<file path="config.mk">
export PLATFORM = asap7
export DESIGN_NAME = syn_sram_arbiter
export DESIGN_NICKNAME = d
export VERILOG_FILES = /design/src/rtl/syn_sram_arbiter.sv
export SDC_FILE = /design/constraint.sdc
export NUM_CORES = 1
export LEC_CHECK = 0
export BUFFER_PORTS_ARGS = -buffer_cell BUFx2_ASAP7_75t_R
export CAP_MARGIN = 20
export CORE_MARGIN = 1.2
export CORE_UTILIZATION = 49
export CORNER = WC
export CTS_CLUSTER_DIAMETER = 10
export DETAILED_ROUTE_END_ITERATION = 10
export GPL_TIMING_DRIVEN = 1
export PLACE_DENSITY = 0.78
export SLEW_MARGIN = 20
export SYNTH_ARGS = -nofsm -noshare
export SYNTH_HDL_FRONTEND = slang
export SYNTH_SLANG_ARGS = --single-unit
</file>
<file path="constraint.sdc">
# times in ps, capacitances in fF
create_clock -name clk_ir -period 640 [get_ports clk_ir]
set_input_delay 128 -clock clk_ir [delete_from_list [all_inputs] [get_ports clk_ir]]
set_output_delay 128 -clock clk_ir [all_outputs]
set_load 1 [all_outputs]
</file>
<file path="src/rtl/syn_sram_arbiter.sv">
// SRAM arbiter and access sequencer for the shared 256Kx16 async SRAM.
// Agent 0 (VGA fetch) has fixed top priority. The other agents share the
// remaining bandwidth round-robin.
module syn_sram_arbiter #(
   parameter int unsigned NUM_AGENTS = 3,
   parameter int unsigned ADDR_W     = 18,
   parameter int unsigned DATA_W     = 16
) (
   input  logic                         clk_ir,
   input  logic                         rst_ih,
   input  logic [NUM_AGENTS-1:0]        agent_req,
   input  logic [NUM_AGENTS-1:0]        agent_wr,
   input  logic [NUM_AGENTS*ADDR_W-1:0] agent_addr,
   input  logic [NUM_AGENTS*DATA_W-1:0] agent_wdata,
   output logic [NUM_AGENTS-1:0]        agent_ack,
   output logic [NUM_AGENTS-1:0]        agent_rd_valid,
   output logic [DATA_W-1:0]            agent_rdata,
   output logic [ADDR_W-1:0]            sram_addr,
   output logic [DATA_W-1:0]            sram_wdata,
   output logic                         sram_dq_oe,
   input  logic [DATA_W-1:0]            sram_rdata,
   output logic                         sram_ce_n,
   output logic                         sram_oe_n,
   output logic                         sram_we_n,
   output logic                         sram_ub_n,
   output logic                         sram_lb_n
);

   localparam int unsigned PTR_W  = (NUM_AGENTS > 2) ? $clog2(NUM_AGENTS) : 1;
   localparam int unsigned NUM_RR = NUM_AGENTS - 1;

   typedef enum logic [1:0] {IDLE, RD, WR, WR_HOLD} state_t;

   state_t                  state, state_nx;
   logic [PTR_W-1:0]        rr_ptr, rr_ptr_nx;
   logic [PTR_W-1:0]        gnt_idx;
   logic                    gnt_any;
   logic                    xfer;
   logic                    gnt_wr;
   logic [ADDR_W-1:0]       gnt_addr;
   logic [DATA_W-1:0]       gnt_wdata;
   logic [NUM_AGENTS-1:0]   rd_owner, rd_owner_nx;
   logic [ADDR_W-1:0]       addr_nx;
   logic [DATA_W-1:0]       wdata_nx;
   logic                    dq_oe_nx;
   logic                    ce_n_nx, oe_n_nx, we_n_nx, be_n_nx;
   int                      cand;

   // Winner selection: agent 0 first, else first requester at/after rr_ptr among 1..N-1
   always_comb begin
      gnt_idx = '0;
      gnt_any = 1'b0;
      cand    = 0;
      if (agent_req[0]) begin
         gnt_any = 1'b1;
      end else begin
         for (int o = 0; o < int'(NUM_RR); o++) begin
            cand = ((int'(rr_ptr) - 1 + o) % int'(NUM_RR)) + 1;
            if (!gnt_any && agent_req[PTR_W'(cand)]) begin
               gnt_any = 1'b1;
               gnt_idx = PTR_W'(cand);
            end
         end
      end
   end

   // Grant is withheld while the write strobe is active
   assign xfer = gnt_any && (state != WR);

   // Combinational ack (one-hot or zero) and winner payload mux
   always_comb begin
      agent_ack = '0;
      gnt_wr    = 1'b0;
      gnt_addr  = '0;
      gnt_wdata = '0;
      for (int i = 0; i < int'(NUM_AGENTS); i++) begin
         if (gnt_idx == PTR_W'(i)) begin
            agent_ack[i] = xfer;
            gnt_wr       = agent_wr[i];
            gnt_addr     = agent_addr[i*ADDR_W +: ADDR_W];
            gnt_wdata    = agent_wdata[i*DATA_W +: DATA_W];
         end
      end
   end

   // Next state, round-robin pointer and next SRAM pin values
   always_comb begin
      state_nx    = IDLE;
      rr_ptr_nx   = rr_ptr;
      rd_owner_nx = '0;
      addr_nx     = sram_addr;
      wdata_nx    = sram_wdata;
      dq_oe_nx    = 1'b0;
      ce_n_nx     = 1'b1;
      oe_n_nx     = 1'b1;
      we_n_nx     = 1'b1;
      be_n_nx     = 1'b1;
      if (xfer) begin
         addr_nx = gnt_addr;
         ce_n_nx = 1'b0;
         be_n_nx = 1'b0;
         if (gnt_wr) begin
            state_nx = WR;
            we_n_nx  = 1'b0;
            dq_oe_nx = 1'b1;
            wdata_nx = gnt_wdata;
         end else begin
            state_nx = RD;
            oe_n_nx  = 1'b0;
            for (int i = 0; i < int'(NUM_AGENTS); i++) begin
               rd_owner_nx[i] = (gnt_idx == PTR_W'(i));
            end
         end
         if (gnt_idx != '0) begin
            rr_ptr_nx = (gnt_idx == PTR_W'(NUM_RR)) ? PTR_W'(1) : gnt_idx + PTR_W'(1);
         end
      end else if (state == WR) begin
         // Release we_n but keep address, data and pad drive for hold/turnaround
         state_nx = WR_HOLD;
         ce_n_nx  = 1'b0;
         be_n_nx  = 1'b0;
         dq_oe_nx = 1'b1;
      end
   end

   // State, pointer and SRAM pin registers
   always_ff @(posedge clk_ir or posedge rst_ih) begin
      if (rst_ih) begin
         state      <= IDLE;
         rr_ptr     <= PTR_W'(1);
         rd_owner   <= '0;
         sram_addr  <= '0;
         sram_wdata <= '0;
         sram_dq_oe <= 1'b0;
         sram_ce_n  <= 1'b1;
         sram_oe_n  <= 1'b1;
         sram_we_n  <= 1'b1;
         sram_ub_n  <= 1'b1;
         sram_lb_n  <= 1'b1;
      end else begin
         state      <= state_nx;
         rr_ptr     <= rr_ptr_nx;
         rd_owner   <= rd_owner_nx;
         sram_addr  <= addr_nx;
         sram_wdata <= wdata_nx;
         sram_dq_oe <= dq_oe_nx;
         sram_ce_n  <= ce_n_nx;
         sram_oe_n  <= oe_n_nx;
         sram_we_n  <= we_n_nx;
         sram_ub_n  <= be_n_nx;
         sram_lb_n  <= be_n_nx;
      end
   end

   // Read return: capture SRAM data one cycle after the read transfer
   always_ff @(posedge clk_ir or posedge rst_ih) begin
      if (rst_ih) begin
         agent_rd_valid <= '0;
         agent_rdata    <= '0;
      end else begin
         agent_rd_valid <= rd_owner;
         if (|rd_owner) begin
            agent_rdata <= sram_rdata;
         end
      end
   end

endmodule

</file>
==> metrics, run 1 <==
outcome=finished, final reports clean; Die Y=around 13 µm; RSZ-0062 raised after global routing=false; Hold Violations, Final=0; H-Tree Depth=3; Post-synth top cells=INVx1, DFFASRHQNx1, AND2x2; Pwr Density=around 6700 nW/µm²; first-pass GRT wire length=a little over 2 mm; post-synthesis cell type count=21; die area=165.1 µm²; fin util=66.37%; CTS root buf=BUFx2; number of buffers on the longest clock path=2; CTS Hold Bufs=0; DR pass1 iterations=3; fin area=70.60 µm²; CTS tree=built; Relative slew margins=30.26%; Layout area overhead=31.90%; sequential share of the synthesized area=between 40% and 50%; Worst-path clk slew=46 ps; Synth area leader=DFFASRHQNx1; Critical Path RT=around 510 ps; Synth top area share=about 45%; Post-DP HPWL=roughly 1.0 mm; endpoints failing setup=0; DRT iter0 DRCs=76; worst hold path class=input port to flop; antenna-violating nets left=0; post-synthesis async set-or-reset flop share=100.0%; drt drc=0; GPL Wtd Cong=around 0.54; grt total ovfl=0; Worst Path Buf+Inv=1; GRT Total Usage=9.390%; row count=38; core area=~110 µm²; placed cell areas=approximately 69 µm²; Main synth FF type=DFFASRHQNx1; CP arrival=approximately 480 ps; Synth Instances=410; critical path launch point type=flop; Die Width=12.85 µm; post-synthesis cell area=~54 µm²; # clock sinks=63; min Tclk post-route=a little over 600 ps; Port Buffer Count=approximately 190; layout cell share with drive strength beyond 1=between 50% and 60%; final cell count without fillers=~700; top fanout value on the critical path=21; post-CTS sizing=0; Crit. End Element=output pin; maximum clock rate=between 1500 and 2000 MHz; pin count of the biggest net entering global routing=38; main area contributors after synthesis=DFFASRHQNx1, AND2x2, OA21x2; vias in the first global route=~4,300; most numerous cell in the Yosys netlist=INVx1; latest clock arrival within the worst-skew pair=about 90 ps; Via Count=4,401; syn_area_per_cell=0.1305 µm²; actual slew at the worst max-slew pin=223.2 ps; Worst VDD drop=0.002902 V; placed cell count=about 700; FF+latch count, synth=63; Top Family by Delay on Critical Path=simple AND/OR/NAND/NOR gates; Setup Skew=8.313 ps; TritonCTS Buffers=9; setup slack after layout=33.24 ps; Lkg Pwr=around 660 nW; Critical Path, Cell by Cell=NAND2x1 -> AO21x1 -> AND2x2 -> AND2x2 -> BUFx2; Max stage delay cell, worst path=DFFASRHQNx1; Post-Place Setup Slack=between 80 and 90 ps; Slew Viols, Final=0; yosys warns=1; WS Path Type=flop to output pin; initial core utilization=between 50% and 60%; # Max-Cap Violations=0; most numerous cell on the critical path=AND2x2; IO Pins=between 150 and 200; setup TNS=0 ps; nets@finish=759; Max stage delay on crit path=125 ps; routed wire length=1.289 mm; post-DR wirelength/cell=1.808 µm; via-per-instance ratio=6.173; Post-CTS Repair Setup Buffers=0; period utilization=between 90% and 100%; filler cell count=about 630; ANT cells=0
-- flip-flops by register name (all words and copies together), names as in the netlist --
| register | count |
|---|---|
| sram_wdata | 16 |
| sram_addr | 18 |
| rd_owner | 3 |
| rr_ptr | 2 |
| state | 1 |
| agent_rdata | 16 |
| sram_dq_oe | 1 |
| sram_oe_n | 1 |
| sram_we_n | 1 |
| sram_lb_n | 1 |
| agent_rd_valid | 3 |
-- area by class of cell --
| cell class | instances | area [µm²] | area share [%] |
|---|---|---|---|
| Inverter | 67 | 2.960 | 4.192 |
| Timing Repair Buffer | 194 | 14.17 | 20.07 |
| Multi-Input combinational cell | 235 | 23.21 | 32.88 |
| Tap cell | 76 | 2.216 | 3.139 |
| Sequential cell | 63 | 23.88 | 33.83 |
| Clock buffer | 15 | 1.400 | 1.983 |
| Tie cell | 63 | 2.756 | 3.903 |
-- layout by cell type, fill, tap and decap left out, types with 16 or more instances in the layout --
cell,count
TIEHIx1,63
OR3x1,20
OA211x2,18
OA21x2,32
BUFx2,204
AO21x1,22
AND2x2,59
OR4x1,18
NAND2x1,37
OA22x2,16
INVx1,66
DFFASRHQNx1,63
-- per-layer routing --
| layer | wire [µm] | track usage [%] |
|---|---|---|
| M2 | 442 | 19.34 |
| M3 | 577 | 17.83 |
| M4 | 187 | 5.176 |
| M5 | 81 | 4.142 |
| M6 | 0 | 0 |
| M7 | 0 | 0 |
-- per-stage QoR --
stage	hold WS [ps]	total power, mW
floorplan	72.35	0.3684
global placement	75.48	0.4150
detailed placement	74.89	0.4183
CTS	58.51	0.4733
global route	51.39	0.4906
finish	64.50	0.4708
-- power by group --
group	switching [mW]	total, mW	internal [mW]
Sequential	0.0237	0.178	0.155
Clock	0.0290	0.0558	0.0268
Combinational	0.107	0.237	0.129
Total	0.160	0.471	0.310
-- final timing paths --
kind,startpoint,end,slack [ps],depth (start not counted)
setup / recovery,rr_ptr[0],agent_ack[1],33,5
hold / removal,sram_rdata[9],agent_rdata[9],65,2
setup reg to reg,rr_ptr[0],sram_wdata[9],101,5
hold reg to reg,rd_owner[0],agent_rd_valid[0],68,1
max in group asynchronous,rst_ih,agent_rdata[5],396,3
min in group asynchronous,rst_ih,sram_wdata[5],72,2
-- kinds of logic after synthesis --
group,synth area share [%]
and+or+nand+nor,24.03
buffers and inverters,11.93
AOI/OAI and AO/OA,19.34
DFF,44.62
other,0.08172
No activity file was read; power rests on OpenSTA's default activity.
==> inputs of run 2 (changes only) <==
- clock period: 640 -> 620 ps (I/O delays scaled with it)
==> metrics, run 2 (synthesis gave the netlist of run 1 again) <==
die area=165.1 µm² (unchanged); row count=38 (unchanged); Port Buffer Count=187 (unchanged); pin count of the biggest net entering global routing=53 (+39%); Die Y=12.85 µm (unchanged); Critical Path, Cell by Cell=INVx1 -> OR3x1 -> AND3x2 -> AND2x2 -> BUFx2; RSZ-0062 raised after global routing=false; Critical Path RT=496 ps (-16 ps); drt drc=0 (unchanged); IO Pins=188 (unchanged); Post-DP HPWL=1.010 mm (-1.1%); vias in the first global route=4,396 (+1.2%); most common cell after layout, fill and taps aside=BUFx2; GPL Wtd Cong=0.5476 (+1.5%); Max stage delay cell, worst path=DFFASRHQNx1; # Max-Cap Violations=0 (unchanged); placed cell areas=69.31 µm² (+0.17%); actual slew at the worst max-slew pin=218.3 ps (-4.879 ps); Via Count=4,426 (+0.57%); Layout area overhead=33.04%; area taken by multi-input logic gates=23.21 µm² (unchanged); core area=106.4 µm² (unchanged); DRT iter0 DRCs=100 (+32%); period utilization=between 90% and 100%; Pwr Density=6842 nW/µm² (+2.6%); top fanout value on the critical path=20 (-4.8%); # clock sinks=63 (unchanged); maximum clock rate=1688 MHz; fin area=71.21 µm² (+0.87%); number of buffers on the longest clock path=2 (unchanged); min Tclk post-route=592.3 ps; initial core utilization=50.31% (unchanged); nets@finish=763 (+0.53%); first-pass GRT wire length=2.034 mm (+1.1%); setup slack after layout=27.72 ps (-5.521 ps); Post-Place Setup Slack=72.81 ps (-15.73 ps); most flop-heavy register=sram_addr; worst hold path class=input port to asynchronous set/reset pin; grt total ovfl=0 (unchanged); routing usage on M4=5.248% (+0.072 points); antenna-violating nets left=0 (unchanged); routing usage on M2=19.41% (+0.071 points); endpoints failing setup=0 (unchanged); filler cell count=625 (unchanged); CTS tree=built; post-CTS sizing=0 (unchanged); Die Width=12.85 µm (unchanged); Hold Violations, Final=0 (unchanged); Post-CTS Repair Setup Buffers=0 (unchanged); CTS Hold Bufs=0 (unchanged); Crit. End Element=output pin; Relative slew margins=31.78% (+1.5 points); storage element area=23.88 µm² (unchanged); ANT cells=0 (unchanged); TritonCTS Buffers=9 (unchanged); Most Crowded Layer GR=M2; layout cell share with drive strength beyond 1=53.67% (+0.29 points); Slew Viols, Final=0 (unchanged); routed wire length=1.298 mm (+0.70%); M3 Track Usage GR=18.07% (+0.24 points); Lkg Pwr=674.2 nW (+1.8%); CTS root buf=BUFx2; WS Path Type=flop to output pin; DR pass1 iterations=4 (+1); most frequent cells in the layout=BUFx2, INVx1, DFFASRHQNx1, TIEHIx1, AND2x2; Max stage delay on crit path=126 ps (about the same); via-per-instance ratio=6.173 (about the same); outcome=finished, final reports clean; GRT Total Usage=9.499% (+0.11 points); Setup Skew=7.869 ps (-0.4437 ps); Worst-path clk slew=45 ps (about the same); CP arrival=468 ps (-10 ps); latest clock arrival within the worst-skew pair=91 ps (about the same); max FFs per register=18 (unchanged); post-DR wirelength/cell=1.810 µm (+0.14%); Worst VDD drop=0.002912 V (+0.33%); H-Tree Depth=3 (unchanged); setup TNS=0 ps (unchanged); critical path launch point type=flop; top flop regs=sram_addr (18), agent_rdata (16), sram_wdata (16)
-- run 2: cell types whose count changed in the layout (fill, tap and decap cells not counted), sizes merged --
cell | before | now
BUF | 209 | 213
-- run 2: metrics by stage --
step                      instances  util (%)  hold WS, ps  power (mW)
after global placement          700     65.16        73.72      0.4290
after CTS                       715     66.47        55.04      0.4890
final                           717     66.94        41.11      0.4872
after detailed placement        700     65.16        74.38      0.4323
after floorplan                 472         -        72.35      0.3803
after global routing            717     66.94        30.62      0.5084
-- run 2: per-layer routing --
metal | wire length, µm | vias up | share of wire, %
M5 | 83 | 2 | 6.4
M6 | 0 | 2 | 0
M4 | 188 | 100 | 14
M3 | 590 | 361 | 45
M2 | 436 | 2260 | 34
M1 | - | 1701 | -
M7 | 0 | - | 0
-- run 2: cell type report --
cell class / count / area share (%)
Clock buffer: 15 / 1.966
Inverter: 67 / 4.156
Multi-Input combinational cell: 235 / 32.60
Sequential cell: 63 / 33.54
Tap cell: 76 / 3.112
Tie cell: 63 / 3.870
Timing Repair Buffer: 198 / 20.76
-- run 2: worst paths after layout --
check | start | slack, ps | depth (start not counted) | endpoint
max reg2reg | rr_ptr[0] | 85 | 5 | sram_wdata[5]
min | rst_ih | 41 | 2 | agent_rdata[7]
min reg2reg | rd_owner[2] | 67 | 1 | agent_rd_valid[2]
max | rr_ptr[0] | 28 | 5 | agent_ack[1]
min in group clk_ir | sram_rdata[0] | 60 | 2 | agent_rdata[0]
max in group asynchronous | rst_ih | 381 | 5 | agent_rdata[1]
-- run 2: where the power goes --
group / total, mW / switching [mW] / internal, mW / leakage [nW]
clock: 0.0577 / 0.0300 / 0.0276 / 21.2
sequential: 0.184 / 0.0244 / 0.159 / 161
combinational: 0.245 / 0.111 / 0.134 / 492
-- run 2: critical path, delay by kind of cell, from the launching register on --
kind          cells  cell delay [ps]
simple gates      3              185
flops             1              126
buf+inv           2               65
==> inputs of run 3 (changes only) <==
- CORE_MARGIN: 1.2 -> 2.5
==> metrics, run 3 (synthesis gave the netlist of run 1 again) <==
CTS tree=built; Worst-path clk slew=54 ps (+9 ps); fin util=68.67% (+1.7 points); worst hold path class=input port to flop; drt drc=0 (unchanged); Max stage delay cell, worst path=DFFASRHQNx1; filler cell count=615 (-1.6%); DRT iter0 DRCs=165 (+65%); pin count of the biggest net entering global routing=48 (-9.4%); Switching Share=34.77% (+0.78 points); actual slew at the worst max-slew pin=223.9 ps (+5.639 ps); Via Count=4,473 (+1.1%); Slew Viols, Final=0 (unchanged); core area=103.6 µm² (-2.6%); Max stage delay on crit path=117 ps (-9 ps); WL M2=480 µm (+10%); vias in the first global route=4,236 (-3.6%); Comb power frac=49.9% (-0.5 points); TritonCTS Buffers=9 (unchanged); area taken by multi-input logic gates=23.31 µm² (+0.44%); Port Buffer Count=187 (unchanged); outcome=finished, final reports clean; CP arrival=449 ps (-19 ps); routed wl M4=272 µm (+45%); Layout area overhead=32.88%; Pwr Density=7008 nW/µm² (+2.4%); maximum clock rate=1744 MHz (+3.3%); storage element area=23.88 µm² (unchanged); most common cell after layout, fill and taps aside=BUFx2; Reg-to-Reg End=sram_wdata[5]; die area=238.7 µm² (+45%); Top Family by Delay on Critical Path=simple AND/OR/NAND/NOR gates; worst hold path startpoint=sram_rdata[11]; ANT cells=0 (unchanged); M3 wire len=625 µm (+5.9%); Reg2Reg Depth=6 (+1); nets@finish=762 (-0.13%); most frequent cells in the layout=BUFx2, INVx1, DFFASRHQNx1, TIEHIx1, AND2x2; # clock sinks=63 (unchanged); max layer used=M5; period utilization=92.47% (-3.1 points); r2r setup slk=59 ps (-26 ps); CTS Hold Bufs=0 (unchanged); WP depth=5 (unchanged); Hold Violations, Final=0 (unchanged); grt total ovfl=0 (unchanged); Critical Path, Cell by Cell=INVx1 -> OR3x1 -> AND3x4 -> AND2x2 -> BUFx2; antenna-violating nets left=0 (unchanged); Post-DP HPWL=1.274 mm (+26%); Lkg Pwr=674.2 nW (about the same); GRT Total Usage=7.721% (-1.8 points); H-Tree Depth=3 (unchanged); RSZ-0062 raised after global routing=false; setup TNS=0 ps (unchanged); min Tclk post-route=573.3 ps (-18.94 ps); initial core utilization=51.68% (+1.4 points); WS Path Type=flop to output pin; sequential power share=37.0% (-0.8 points); Setup Skew=11.44 ps (+3.574 ps); Worst Path Buf+Inv=2 (unchanged); routed wire length=1.568 mm (+21%); max FFs per register=18 (unchanged); top fanout value on the critical path=20 (unchanged); first-pass GRT wire length=2.363 mm (+16%); IO Pins=188 (unchanged); critical path launch point type=flop; endpoints failing setup=0 (unchanged); layout cell share with drive strength beyond 1=53.67% (unchanged); clock network power share=13.1% (+1.3 points); via-per-instance ratio=6.256 (+1.3%); Psw=173.3 µW (+4.7%); Critical Path RT=496 ps (about the same); latest clock arrival within the worst-skew pair=96 ps (+4 ps); post-DR wirelength/cell=2.193 µm (+21%); GPL Wtd Cong=0.5451 (-0.46%); worst r2r src=rr_ptr[0]; Worst VDD drop=0.002888 V (-0.84%); Crit. Startpoint=rr_ptr[0]; DR pass1 iterations=3 (-1); top flop regs=sram_addr (18), agent_rdata (16), sram_wdata (16); number of buffers on the longest clock path=2 (unchanged); # Max-Cap Violations=0 (unchanged); Relative slew margins=30.02% (-1.8 points); Pwr Total=498.4 µW (+2.3%); row count=37 (-2.6%); Die Width=15.45 µm (+20%); CTS root buf=BUFx2; most flop-heavy register=sram_addr; internal cell power=324.4 µW (+1.1%); worst setup path end=agent_ack[1]; Die Y=15.45 µm (+20%); Crit. End Element=output pin
-- run 3: power groups by stage --
stage / Clock [mW] / Sequential (mW) / Combinational [mW]
after detailed placement: 0 / 0.188 / 0.249
after global routing: 0.0693 / 0.187 / 0.264
after floorplan: 0 / 0.184 / 0.196
after CTS: 0.0659 / 0.185 / 0.250
final: 0.0653 / 0.184 / 0.249
after global placement: 0 / 0.187 / 0.246
-- run 3: metrics by stage --
step	hold slack [ps]	cells	instance area, µm²	setup slack [ps]
6_report	52.02	715	71.12	46.66
5_1_grt	40.83	715	71.12	17.70
4_1_cts	49.41	713	70.87	18.51
3_5_place_dp	75.84	697	69.27	71.57
3_3_place_gp	73.30	697	69.27	79.28
2_1_floorplan	72.35	472	56.24	101.8
-- run 3: worst register-to-register path, delay by kind of cell, from the launching register on --
| family | cells | stage delay (ps) |
|---|---|---|
| simple gates | 1 | 31 |
| compound gates | 4 | 334 |
| flops | 1 | 123 |
| buf+inv | 1 | 44 |
-- run 3: metal layers --
| metal | vias to the layer above | GRT usage [%] |
|---|---|---|
| M1 | 1700 | - |
| M2 | 2295 | 13.84 |
| M7 | - | 0 |
| M3 | 363 | 12.58 |
| M4 | 115 | 6.569 |
| M6 | 0 | 0 |
| M5 | 0 | 5.843 |
-- run 3: repair_timing --
| action | 4_1_cts | 5_1_grt |
|---|---|---|
| resized for setup | 0 | 1 |
| endpoints found under the setup margin | 0 | 1 |
| setup buffers | 0 | 2 |
-- run 3: area by class of cell --
| type | instances | area share, % |
|---|---|---|
| Clock buffer | 13 | 1.886 |
| Clock inverter | 3 | 0.3690 |
| Inverter | 67 | 4.162 |
| Multi-Input combinational cell | 235 | 32.78 |
| Sequential cell | 63 | 33.58 |
| Tap cell | 74 | 3.034 |
| Tie cell | 63 | 3.875 |
| Timing Repair Buffer | 197 | 20.32 |
-- run 3: worst min-delay path by stage --
stage / depth (start not counted) / to
6_report: 2 / agent_rdata[11]
5_1_grt: 2 / agent_rdata[11]
4_1_cts: 2 / agent_rdata[15]
3_5_place_dp: 1 / agent_rd_valid[0]
3_3_place_gp: 1 / agent_rd_valid[0]
2_1_floorplan: 1 / agent_rd_valid[0]
